File: config.mk
export PLATFORM = asap7
export DESIGN_NAME = vga_draw_scheduler_flat
export DESIGN_NICKNAME = d
export VERILOG_FILES = /design/src/rtl/vga_draw_scheduler_if.sv /design/src/rtl/vga_draw_scheduler.sv /design/src/flat_wrapper.sv
export SDC_FILE = /design/constraint.sdc
export NUM_CORES = 1
export LEC_CHECK = 0
export ABC_AREA = 1
export BUFFER_PORTS_ARGS = -buffer_cell BUFx2_ASAP7_75t_R
export CAP_MARGIN = 20
export CORE_UTILIZATION = 38
export CORNER = TC
export CTS_BUF_LIST = BUFx8_ASAP7_75t_R
export DETAILED_ROUTE_END_ITERATION = 6
export GPL_ROUTABILITY_DRIVEN = 0
export PLACE_DENSITY_LB_ADDON = 0.12
export SKIP_CTS_REPAIR_TIMING = 1
export SKIP_LAST_GASP = 1
export SYNTH_ARGS = -nofsm -noshare
export SYNTH_HDL_FRONTEND = slang
export SYNTH_SLANG_ARGS = --single-unit
File: constraint.sdc
# times in ps, capacitances in fF
create_clock -name clk -period 620 [get_ports clk]
set_clock_uncertainty 20 [all_clocks]
set_input_delay 93 -clock clk [delete_from_list [all_inputs] [get_ports clk]]
set_output_delay 93 -clock clk [all_outputs]
set_load 5 [all_outputs]
File: src/rtl/vga_draw_scheduler_if.sv
// vga_draw_scheduler_if: per-engine request/pixel bus plus the shared framebuffer write port.
interface vga_draw_scheduler_if #(parameter int NUM_REQ = 3);
  logic [NUM_REQ-1:0]   iReq;
  logic [NUM_REQ-1:0]   iDone;
  logic [NUM_REQ-1:0]   iPlot;
  logic [NUM_REQ*9-1:0] iX;
  logic [NUM_REQ*8-1:0] iY;
  logic [NUM_REQ*3-1:0] iColor;
  logic [NUM_REQ-1:0]   oGrant;
  logic [8:0]           x;
  logic [7:0]           y;
  logic [2:0]           color;
  logic                 writeEn;

  modport slave  (input  iReq, iDone, iPlot, iX, iY, iColor,
                  output oGrant, x, y, color, writeEn);
  modport master (output iReq, iDone, iPlot, iX, iY, iColor,
                  input  oGrant, x, y, color, writeEn);
endinterface

File: src/rtl/vga_draw_scheduler.sv
// vga_draw_scheduler: per frame, grants the framebuffer write port to each latched requester in
// ascending index order. Optional raster clear pass before the grants: DRAW_SCHED_CLEAR_EN.
module vga_draw_scheduler #(
  parameter int         NUM_REQ     = 3,
  parameter int         TIMEOUT     = 131071,
  parameter int         XMAX        = 319,
  parameter int         YMAX        = 239,
  parameter logic [2:0] CLEAR_COLOR = 3'b000
) (
  input  logic                clk,
  input  logic                iReset,
  input  logic                V_SYNC,
  input  logic                iClearErr,
  vga_draw_scheduler_if.slave bus,
  output logic                oBusy,
  output logic                oFrameDone,
  output logic                oTimeoutErr,
  output logic                oOverrun
);
  localparam int TW = $clog2(TIMEOUT + 1);
  localparam int IW = (NUM_REQ > 1) ? $clog2(NUM_REQ) : 1;

  localparam logic [2:0] IDLE   = 3'd0;
`ifdef DRAW_SCHED_CLEAR_EN
  localparam logic [2:0] CLEAR  = 3'd1;
`endif
  localparam logic [2:0] SELECT = 3'd2;
  localparam logic [2:0] GRANT  = 3'd3;
  localparam logic [2:0] DONE   = 3'd4;

  if (XMAX > 511 || YMAX > 255 || NUM_REQ < 1 || TIMEOUT < 1 || $bits(CLEAR_COLOR) != 3) begin : g_bad_cfg
    $error("vga_draw_scheduler: parameter out of range");
  end

  logic [NUM_REQ-1:0][8:0] sx;
  logic [NUM_REQ-1:0][7:0] sy;
  logic [NUM_REQ-1:0][2:0] sc;

  for (genvar g = 0; g < NUM_REQ; g++) begin : g_slice
    assign sx[g] = bus.iX[9*g +: 9];
    assign sy[g] = bus.iY[8*g +: 8];
    assign sc[g] = bus.iColor[3*g +: 3];
  end

  // Synchroniser idles high so reset release never looks like a falling edge.
  logic [2:0] vs;
  logic       frame_start;

  always_ff @(posedge clk or negedge iReset) begin
    if (!iReset) begin
      vs          <= 3'b111;
      frame_start <= 1'b0;
    end else begin
      vs          <= {vs[1:0], V_SYNC};
      frame_start <= vs[2] & ~vs[1];
    end
  end

  logic [2:0]         state;
  logic [NUM_REQ-1:0] pend;
  logic [TW-1:0]      timer;
  logic [IW-1:0]      cur, sel_idx;
`ifdef DRAW_SCHED_CLEAR_EN
  logic [8:0]         cx;
  logic [7:0]         cy;
`endif

  always_comb begin
    sel_idx = '0;
    for (int i = NUM_REQ - 1; i >= 0; i--)
      if (pend[i]) sel_idx = IW'(i);
  end

  always_ff @(posedge clk or negedge iReset) begin
    if (!iReset) begin
      state       <= IDLE;
      pend        <= '0;
      timer       <= '0;
      cur         <= '0;
      bus.oGrant  <= '0;
      bus.x       <= '0;
      bus.y       <= '0;
      bus.color   <= '0;
      bus.writeEn <= 1'b0;
      oBusy       <= 1'b0;
      oFrameDone  <= 1'b0;
      oTimeoutErr <= 1'b0;
      oOverrun    <= 1'b0;
`ifdef DRAW_SCHED_CLEAR_EN
      cx          <= '0;
      cy          <= '0;
`endif
    end else begin
      oFrameDone  <= 1'b0;
      bus.writeEn <= 1'b0;
      // Set events are written after the clear so they take priority.
      if (iClearErr) begin
        oTimeoutErr <= 1'b0;
        oOverrun    <= 1'b0;
      end
      if (frame_start && oBusy) oOverrun <= 1'b1;

      case (state)
        IDLE: if (frame_start) begin
          pend  <= bus.iReq;
          oBusy <= 1'b1;
`ifdef DRAW_SCHED_CLEAR_EN
          cx    <= '0;
          cy    <= '0;
          state <= CLEAR;
`else
          state <= SELECT;
`endif
        end
`ifdef DRAW_SCHED_CLEAR_EN
        CLEAR: begin
          bus.writeEn <= 1'b1;
          bus.x       <= cx;
          bus.y       <= cy;
          bus.color   <= CLEAR_COLOR;
          if (cx == 9'(XMAX)) begin
            cx <= '0;
            if (cy == 8'(YMAX)) state <= SELECT;
            else                cy    <= cy + 8'd1;
          end else begin
            cx <= cx + 9'd1;
          end
        end
`endif
        SELECT: if (pend == '0) begin
          oFrameDone <= 1'b1;
          state      <= DONE;
        end else begin
          cur        <= sel_idx;
          bus.oGrant <= NUM_REQ'(1) << sel_idx;
          timer      <= '0;
          state      <= GRANT;
        end
        GRANT: begin
          bus.x       <= sx[cur];
          bus.y       <= sy[cur];
          bus.color   <= sc[cur];
          bus.writeEn <= bus.iPlot[cur];
          if (bus.iDone[cur]) begin
            pend[cur]  <= 1'b0;
            bus.oGrant <= '0;
            state      <= SELECT;
          end else if (timer == TW'(TIMEOUT - 1)) begin
            pend[cur]   <= 1'b0;
            bus.oGrant  <= '0;
            oTimeoutErr <= 1'b1;
            state       <= SELECT;
          end else begin
            timer <= timer + 1'b1;
          end
        end
        DONE: begin
          oBusy <= 1'b0;
          state <= IDLE;
        end
        default: state <= IDLE;
      endcase
    end
  end
endmodule

File: src/flat_wrapper.sv
// flat-port wrapper written by rule: the top's interface ports become plain ports
module vga_draw_scheduler_flat 
#(
  parameter int         NUM_REQ     = 3,
  parameter int         TIMEOUT     = 131071,
  parameter int         XMAX        = 319,
  parameter int         YMAX        = 239,
  parameter logic [2:0] CLEAR_COLOR = 3'b000
)
  (clk, iReset, V_SYNC, iClearErr, oBusy, oFrameDone, oTimeoutErr, oOverrun, bus_iReq, bus_iDone, bus_iPlot, bus_iX, bus_iY, bus_iColor, bus_oGrant, bus_x, bus_y, bus_color, bus_writeEn);
  vga_draw_scheduler_if #(.NUM_REQ(NUM_REQ)) bus_i ();
  input  logic clk;
  input  logic iReset;
  input  logic V_SYNC;
  input  logic iClearErr;
  output logic oBusy;
  output logic oFrameDone;
  output logic oTimeoutErr;
  output logic oOverrun;
  input wire logic [$bits(bus_i.iReq)-1:0] bus_iReq;
  input wire logic [$bits(bus_i.iDone)-1:0] bus_iDone;
  input wire logic [$bits(bus_i.iPlot)-1:0] bus_iPlot;
  input wire logic [$bits(bus_i.iX)-1:0] bus_iX;
  input wire logic [$bits(bus_i.iY)-1:0] bus_iY;
  input wire logic [$bits(bus_i.iColor)-1:0] bus_iColor;
  output wire logic [$bits(bus_i.oGrant)-1:0] bus_oGrant;
  output wire logic [$bits(bus_i.x)-1:0] bus_x;
  output wire logic [$bits(bus_i.y)-1:0] bus_y;
  output wire logic [$bits(bus_i.color)-1:0] bus_color;
  output wire logic [$bits(bus_i.writeEn)-1:0] bus_writeEn;
  assign bus_i.iReq = bus_iReq;
  assign bus_i.iDone = bus_iDone;
  assign bus_i.iPlot = bus_iPlot;
  assign bus_i.iX = bus_iX;
  assign bus_i.iY = bus_iY;
  assign bus_i.iColor = bus_iColor;
  assign bus_oGrant = bus_i.oGrant;
  assign bus_x = bus_i.x;
  assign bus_y = bus_i.y;
  assign bus_color = bus_i.color;
  assign bus_writeEn = bus_i.writeEn;
  vga_draw_scheduler #(.NUM_REQ(NUM_REQ), .TIMEOUT(TIMEOUT), .XMAX(XMAX), .YMAX(YMAX), .CLEAR_COLOR(CLEAR_COLOR)) u_core (.clk(clk), .iReset(iReset), .V_SYNC(V_SYNC), .iClearErr(iClearErr), .bus(bus_i), .oBusy(oBusy), .oFrameDone(oFrameDone), .oTimeoutErr(oTimeoutErr), .oOverrun(oOverrun));
endmodule
Word level (Yosys, flattened, before mapping)
Index checks and enable logic that the tools add are counted.
{"block": "totals", "reg_bits": 57, "output_inout_bits": 28, "inputBits": 73, "elab_cells": 90}
{"block": "classes", "order_cmp": 2, "bitwise_logic": 5, "muxes": 43, "n_reduce_logical": 14, "shifts": 1, "n_eq_ne": 9, "n_addsub": 1}
{"op": "2-to-1 mux 17 bit", "count": 3}
{"op": "one-hot mux 17 bit (2 select lines)", "count": 1}
{"op": "2-to-1 mux 3 bit", "count": 11}
{"op": "binary-select mux 9 bit (select 2 bit)", "count": 1}
{"op": "adder 17 x 1 -> 17 bit (second input constant)", "count": 1}
{"op": "== test 17 bit (second input constant)", "count": 1}
{"op": "binary-select mux 8 bit (select 2 bit)", "count": 1}
{"op": "2-to-1 mux 1 bit", "count": 13}
{"op": "one-hot mux 3 bit (2 select lines)", "count": 2}
{"op": "2-to-1 mux 9 bit", "count": 1}
{"op": "one-hot mux 3 bit (3 select lines)", "count": 1}
{"op": "2-to-1 mux 8 bit", "count": 1}
{"op": "nonzero test 2 bit", "count": 4}
{"op": "binary-select mux 3 bit (select 2 bit)", "count": 1}
{"op": "== test 3 x 2 -> 1 bit (second input constant)", "count": 2}
{"op": "zero test 3 bit", "count": 2}
{"op": "2-to-1 mux 2 bit", "count": 3}
{"op": "inequality test 2 bit (second input constant)", "count": 3}
{"op": "AND reduction 2 bit", "count": 3}
{"op": "AND reduction 3 bit", "count": 2}
{"op": "binary-select mux 1 bit (select 2 bit)", "count": 2}
{"op": "AND reduction 4 bit", "count": 1}
{"op": "bitwise AND 3 bit", "count": 1}
{"op": "== test 3 bit (second input constant)", "count": 1}
{"op": "11 further kinds", "count": 13}

Depth between registers and ports, before layout
Gate-level depths: netlist of run 1.
{"block": "depth", "depth_word": 9, "mapped_depth": 9, "mapped_depth_nobuf": 8}

Worst setup path before layout of run 1
Ideal clock, no wire load.
{"block": "synth_timing", "path_type": "reg-to-reg", "start": "reg u_core.timer[5]", "end": "reg u_core.timer[11]", "arrival_ps": 261.5, "n_path_buf": 1, "path_stages_with_launch": 10, "setup_slack_ps": 313.7, "period_less_slack_ps": 306.3, "setup_ps": 24.8, "required_ps": 575.2, "cell_sequence": "DFFASRHQNx1 NOR2x2 NAND2x2 INVx3 NAND3x2 NOR2x2 NOR2x2 INVx5 BUFx12f OAI21x1"}
{"block": "synth_between", "elab_chain_cells": 4, "elab_cells_between_ends": 7, "cone_classes": "1 x add/sub; 2 x eq/ne; 3 x mux; 1 x reduce/logical"}
{"element": "start: declaration", "line_no": "vga_draw_scheduler.sv:61", "source": "logic [TW-1:0] timer;"}
{"element": "start signal: assignment", "line_no": "vga_draw_scheduler.sv:154", "source": "timer <= timer + 1'b1;"}
{"element": "adder 17 x 1 -> 17 bit", "line_no": "vga_draw_scheduler.sv:154"}
{"element": "2-to-1 mux 17 bit", "line_no": "vga_draw_scheduler.sv:148", "source": "end else if (timer == TW'(TIMEOUT - 1)) begin"}
{"element": "2-to-1 mux 17 bit", "line_no": "vga_draw_scheduler.sv:144", "source": "if (bus.iDone[cur]) begin"}
{"element": "one-hot mux 17 bit (2 select lines)", "line_no": "vga_draw_scheduler.sv:103", "source": "case (state)"}
Parallel ways exist; a longest one is shown, timed or not. The select of a mux whose other input is x is not followed.
A chain may end at the register's enable or synchronous reset.

Worst setup path in the final report of run 1
{"block": "layout_timing", "start": "reg u_core.state[2]", "end": "reg u_core.timer[8]"}
{"block": "layout_between", "elab_chain_cells": 3, "elab_cells_between_ends": 8, "cone_classes": "5 x eq/ne; 1 x mux; 2 x reduce/logical"}
{"element": "start: declaration", "line_no": "vga_draw_scheduler.sv:59", "source": "logic [2:0] state;"}
{"element": "start signal: assignment", "line_no": "vga_draw_scheduler.sv:76", "source": "state <= IDLE;"}
{"element": "start signal: assignment", "line_no": "vga_draw_scheduler.sv:112", "source": "state <= SELECT;"}
{"element": "start signal: assignment", "line_no": "vga_draw_scheduler.sv:132", "source": "state <= DONE;"}
{"element": "== test 3 x 2 -> 1 bit", "line_no": "vga_draw_scheduler.sv:103"}
{"element": "inequality test 2 bit (no source line) / nonzero test 2 bit (equally long branches)"}
{"element": "AND reduction 4 bit (no source line)"}
Parallel ways exist; a longest one is shown, timed or not.

==> out/qor.yml, run 1 <==
critical_path:
  required_ps: 646
  worstSetupPathType: "reg -> reg"
  cp-start-kind: "flip-flop"
  worstPathArrival_ps: 430
  end_kind: "flip-flop"
  cp_max_fo: 31
sta:
  grt_setup_unrepaired: "false"
  worstMarginPinSlew_ps: 141
  slew_headroom_pct: 55.9
  setup_viol: 0
  fin_crit_sh_pct: 65.1
  fmax_mhz: 2480
  post-route-min-period_ps: 403
  tns_ps: 0
  whs_ps: 21.2
  maxSlewViolCount: 0
  hold_violations: 0
floorplan:
  start_util_pct: 38.5
  dieHeight_um: 13.7
  coreArea_um2: 135
  die_x_um: 13.7
  dieArea_um2: 188
  row_count: 43
  boundaryPins: 101
grt:
  grt_use_total_pct: 7.58
  use_m2_pct: 15.5
  grt_pass1_wl_um: 1820
  m3_usage_pct: 14.5
  grt_overflow: 0
  first_global_vias: 3782
  busiest_layer: "M2"
  m4_usage_pct: 2.46
  grt_max_degree: 32
drt:
  wirelength_um: 1110
  drc_errors: 0
  first_pass_iters: 3
  vias_per_cell: 6.27
  drt-initial-drc-count: 56
  m3WireLength_um: 528
  wl_m4_um: 73
  wl_m2_um: 405
  vias: 3868
  wl_per_cell_um: 1.79
  ant_nets: 0
layout:
  multiInputGateArea_um2: 26.0
  insertedDiodeCount: 0
  seq_area_um2: 21.6
  drive_gt1_share_pct: 33.9
  area_growth_pct: 26.2
  nets: 599
  fillers: 740
yosys:
  ys_warn_count: 1
  synth_area_leader_cell: "DFFASRHQNx1"
  syn_inst: 372
  synth-main-ff-cell: "DFFASRHQNx1"
  async_reset_ff_share_pct: 100
  synth.distinct_cells: 31
  synth-seq-cells: 57
  syn_area_per_cell_um2: 0.140
  synth_most_common_cell: "INVx1"
  synth_area_leaders: "DFFASRHQNx1 (41%), OAI21x1 (8.9%), AO21x1 (5.9%), AO22x1 (5.8%), OA22x2 (5.6%)"
  syn-cell-area_um2: 52.1
  yosysSeqAreaShare_pct: 41.4
  yosysTopAreaCellShare_pct: 41.4
  synthTopCellsByCount: "INVx1 (64), DFFASRHQNx1 (57), OAI21x1 (40), AO21x1 (35), NAND2x1 (24)"
placement:
  hpwlAfterDp_um: 842
  port_buffers: 100
pwr:
  vdd_drop_max_mv: 3.05
  p_per_area_nw_per_um2: 9080
  power_leakage_nw: 43.7
clock_network:
  clock_sinks: 57
  cts_buffers: 9
  cts_tree: "done"
  clockBufferDepth: 2
  worstSkewPairLatency_ps: 53
  cts.clk_slew.worst_paths_ps: 14
  clockRootBuffer: "BUFx8"
  htreeDepth: 3
outcome:
  outcome: "completed"
min_path:
  hp-class: "in -> reg"
job:
  cap_violations: 0
where the power goes:
| part | switching, W | total [W] | internal (W) |
|---|---|---|---|
| sequential | 0.0000190 | 0.000162 | 0.000143 |
| combinational | 0.000203 | 0.000318 | 0.000115 |
| clock | 0.0000446 | 0.000117 | 0.0000729 |
| total | 0.000267 | 0.000598 | 0.000331 |
registers in the layout, indices dropped and copies added (netlist names):
| register | cells |
|---|---|
| u_core.state | 3 |
| u_core.oTimeoutErr | 1 |
| u_core.pend | 3 |
| u_core.oOverrun | 1 |
| u_core.bus.oGrant | 3 |
| u_core.bus.y | 8 |
| u_core.bus.writeEn | 1 |
| u_core.cur | 2 |
| u_core.oFrameDone | 1 |
| u_core.frame_start | 1 |
| u_core.bus.x | 9 |
| u_core.bus.color | 3 |
| u_core.vs | 3 |
| u_core.oBusy | 1 |
| u_core.timer | 17 |
area by class of cell:
| type | instances | area share, % |
|---|---|---|
| multi-input combinational | 229 | 39.5 |
| sequential | 57 | 32.8 |
| timing repair buffer | 102 | 11.3 |
| inverter | 70 | 4.87 |
| tap | 86 | 3.81 |
| tie | 57 | 3.79 |
| clock buffer | 13 | 3.46 |
| clock inverter | 3 | 0.399 |
metal layers:
metal  vias to the layer above  part of all wire (%)
M1                        1484                     -
M2                        2088                    37
M3                         196                    48
M4                         100                   6.6
M5                           0                   9.0
M6                           0                     0
M7                           -                     0
cell usage in the layout, fill, tap and decap left out:
| cell type | Yosys | routed |
|---|---|---|
| TIEHIx1 | 1 | 57 |
| INVx2 | 4 | 4 |
| DFFASRHQNx1 | 57 | 57 |
| NOR2x2 | 11 | 11 |
| XOR2x2 | 6 | 6 |
| AND2x2 | 11 | 11 |
| AO21x1 | 35 | 35 |
| AO221x1 | 1 | 1 |
| NOR3x2 | 1 | 1 |
| NAND3x2 | 1 | 1 |
| NAND2x1 | 24 | 24 |
| INVx4 | 0 | 1 |
| NOR3x1 | 1 | 1 |
| NAND3x1 | 4 | 4 |
| NOR2x1 | 23 | 23 |
| OR3x1 | 4 | 4 |
| INVx1 | 64 | 64 |
| INVx3 | 1 | 2 |
| BUFx3 | 0 | 2 |
| INVx5 | 1 | 2 |
| OAI22x1 | 3 | 3 |
| BUFx2 | 14 | 100 |
| AND3x2 | 1 | 1 |
| AND4x1 | 2 | 2 |
| OA22x2 | 20 | 20 |
| OR4x1 | 1 | 1 |
| OA21x2 | 1 | 1 |
| AO22x1 | 23 | 23 |
| AND3x1 | 4 | 4 |
| OAI21x1 | 40 | 40 |
| AOI21x1 | 8 | 8 |
| BUFx8 | 0 | 13 |
| NAND2x2 | 4 | 4 |
kinds of logic (layout without fill, tap and decap cells):
logic type	after synthesis	after routing	share of synthesized area, %
compound gates	131	131	29.3
xor+xnor	6	6	1.85
buf+inv	85	188	8.61
flops	57	57	41.4
other cells	1	57	0.0839
simple gates	92	92	18.7
worst max-delay path, stage by stage (launching register included):
cell and delay [ps]:
DFFASRHQNx1 64, INVx2 18, NOR2x2 20, NAND2x2 66, NOR3x2 48, NOR2x2 57, NOR2x2 47, INVx5 32
OAI21x1 15
final timing paths:
| check | from | to | slack (ps) | cells past startpoint |
|---|---|---|---|---|
| hold / removal | V_SYNC | u_core.vs[0] | 21 | 1 |
| max in group asynchronous | iReset | u_core.vs[0] | 405 | 2 |
| setup reg to reg | u_core.state[2] | u_core.timer[8] | 217 | 8 |
| setup / recovery | u_core.state[2] | u_core.timer[8] | 217 | 8 |
| hold reg to reg | u_core.vs[0] | u_core.vs[1] | 25 | 1 |
| min in group asynchronous | iReset | u_core.bus.y[2] | 34 | 1 |
stage by stage:
stage / setup WS (ps) / total power, W / util (%) / instance area [um2] / instances
after global placement: 225 / 0.000483 / 46.7 / 63.3 / 601
after detailed placement: 221 / 0.000485 / 46.7 / 63.3 / 601
final: 217 / 0.000598 / 48.6 / 65.8 / 617
after floorplan: 314 / 0.000435 / - / 54.6 / 428
after CTS: 218 / 0.000603 / 48.6 / 65.8 / 617
after global routing: 198 / 0.000622 / 48.6 / 65.8 / 617
Power figures use the tool's default switching activity.
==> run 2: changes to the inputs <==
Settings changed: ABC_AREA 1 to 0.
Clock period 620 ps to 407 ps, I/O delays scaled along.
==> out/qor.yml, run 2 <==
clock_network:
  cts.clk_slew.worst_paths_ps: 14
  htreeDepth: 3
  clockBufferDepth: 2
  clockRootBuffer: "BUFx8"
  cts_tree: "done"
  clock_sinks: 57
  worstSkewPairLatency_ps: 53
  cts_buffers: 9
floorplan:
  die_x_um: 13.0
  dieArea_um2: 169
  boundaryPins: 101
  row_count: 40
  coreArea_um2: 118
  dieHeight_um: 13.0
  start_util_pct: 38.8
yosys:
  yosysSeqAreaShare_pct: 47.1
  async_reset_ff_share_pct: 100
  synth-main-ff-cell: "DFFASRHQNx1"
  synth_area_leaders: "DFFASRHQNx1 (47%), AO21x1 (9.3%), AO22x1 (6.0%), OA21x2 (5.1%), INVx1 (4.4%)"
  syn_area_per_cell_um2: 0.141
  synth-seq-cells: 57
  yosysTopAreaCellShare_pct: 47.1
  syn-cell-area_um2: 45.9
  synth.distinct_cells: 29
  synthTopCellsByCount: "DFFASRHQNx1 (57), AO21x1 (49), INVx1 (46), OA21x2 (23), AND2x2 (22)"
  synth_area_leader_cell: "DFFASRHQNx1"
  syn_inst: 325
  synth_most_common_cell: "DFFASRHQNx1"
  ys_warn_count: 1
sta:
  fmax_mhz: 2790
  setup_viol: 0
  tns_ps: 0
  slew_headroom_pct: 43.3
  fin_crit_sh_pct: 88.1
  hold_violations: 0
  grt_setup_unrepaired: "false"
  maxSlewViolCount: 0
  post-route-min-period_ps: 359
  worstMarginPinSlew_ps: 181
layout:
  stdcell_area_um2: 59.5
  largest_reg_flops: 17
  insertedDiodeCount: 0
  final_common_cell: "BUFx2"
  top_regs: "u_core.timer (17), u_core.bus.x (9), u_core.bus.y (8)"
  largest_register: "u_core.timer"
  nets: 555
  drive_gt1_share_pct: 37.4
  area_growth_pct: 29.7
  post-route-util_pct: 50.3
  layout_common_cells: "BUFx2 (102), DFFASRHQNx1 (57), TIEHIx1 (57)"
critical_path:
  path_cells: "OR3x1 -> OR4x1 -> NOR2x1 -> OA21x2 -> OR3x1 -> AND3x1"
  end_kind: "flip-flop"
  cp-start-kind: "flip-flop"
  slowest_delay_ps: 77
  crit_slowest_cell: "DFFASRHQNx1"
  cp_max_fo: 23
  worstPathArrival_ps: 372
  worstSetupPathType: "reg -> reg"
  required_ps: 421
  cp_common_cell: "OR3x1"
grt:
  grt_use_total_pct: 8.00
  m3_usage_pct: 15.7
  m4_usage_pct: 2.80
  busiest_layer: "M2"
  grt_overflow: 0
  grt_max_degree: 39
  grt_pass1_wl_um: 1700
  first_global_vias: 3478
  use_m2_pct: 18.0
drt:
  vias: 3667
  wl_per_cell_um: 1.91
  vias_per_cell: 6.47
  wirelength_um: 1080
  drt-initial-drc-count: 36
  drc_errors: 0
  first_pass_iters: 3
  ant_nets: 0
placement:
  port_buffers: 100
  dpl-instance-area_um2: 57.1
  hpwlAfterDp_um: 798
pwr:
  internal_power_w: 0.000498
  pwr-share-clk_pct: 19.4
  power_switching_w: 0.000342
  power_leakage_nw: 39.7
  p_seq_share_pct: 28.5
  p_per_area_nw_per_um2: 14100
  vdd_drop_max_mv: 6.38
  pwr-share-comb_pct: 52.2
  switching_share_pct: 40.7
min_path:
  hp-class: "in -> reg"
outcome:
  outcome: "completed"
job:
  cap_violations: 0
[run 2: cell types whose count changed after synthesis, moves of 14 or more]
| cell | delta |
|---|---|
| AO21x1 | +14 |
| INVx1 | -18 |
| NAND2x1 | -20 |
| NOR2x1 | -16 |
| OA21x2 | +22 |
| OA22x2 | -20 |
| OAI21x1 | -26 |
[run 2: logic make-up after synthesis]
logic type,Yosys count,synth area share [%]
AO/OA/AOI/OAI,129,30.3
AND/OR/NAND/NOR,71,14.0
buffers and inverters,65,7.75
flip-flops,57,47.1
XOR/XNOR,2,0.731
other,1,0.0953
[run 2: power groups by stage]
stage / registers [W] / logic (W) / clock network (W)
after floorplan: 0.000239 / 0.000358 / 0
after global placement: 0.000242 / 0.000438 / 0
after detailed placement: 0.000243 / 0.000439 / 0
after CTS: 0.000239 / 0.000441 / 0.000166
after global routing: 0.000243 / 0.000462 / 0.000171
final: 0.000239 / 0.000438 / 0.000163
[run 2: worst paths after layout]
check | to | depth (start not counted) | from | slack, ps
min | u_core.vs[0] | 2 | V_SYNC | 6
min in group asynchronous | u_core.timer[16] | 1 | iReset | 17
min reg2reg | u_core.vs[1] | 1 | u_core.vs[0] | 27
max | u_core.timer[16] | 6 | u_core.timer[6] | 48
max reg2reg | u_core.timer[16] | 6 | u_core.timer[6] | 48
max in group asynchronous | u_core.bus.y[4] | 2 | iReset | 261
[run 2: stage by stage]
stage / worst slack [ps] / power [W] / std cells / hold slack [ps]
6_report: 48.5 / 0.000840 / 567 / 6.43
5_1_grt: 37.9 / 0.000876 / 567 / 3.78
4_1_cts: 50.2 / 0.000846 / 565 / -11.4
3_5_place_dp: 50.8 / 0.000682 / 549 / 27.9
3_3_place_gp: 55.4 / 0.000680 / 549 / 28.2
2_1_floorplan: 78.9 / 0.000598 / 381 / 14.4
[run 2: final cells by class]
class,count,area (um2)
Clock buffer,11,1.92
Clock inverter,5,0.365
Fill cell,649,58.9
Inverter,46,2.01
Multi-Input combinational cell,202,20.7
Sequential cell,57,21.6
Tap cell,80,2.33
Tie cell,57,2.49
Timing Repair Buffer,109,8.11
[run 2: per-layer routing]
layer,wire [um],part of all wire [%]
M2,403,37
M3,517,48
M5,55,5.1
M4,107,9.9
M6,0,0
M7,0,0
[run 2: worst max-delay path, delay by kind of cell, from the launching register on]
| family | cells | cell delay [ps] |
|---|---|---|
| AO/OA/AOI/OAI | 1 | 64 |
| flip-flops | 1 | 77 |
| AND/OR/NAND/NOR | 5 | 174 |
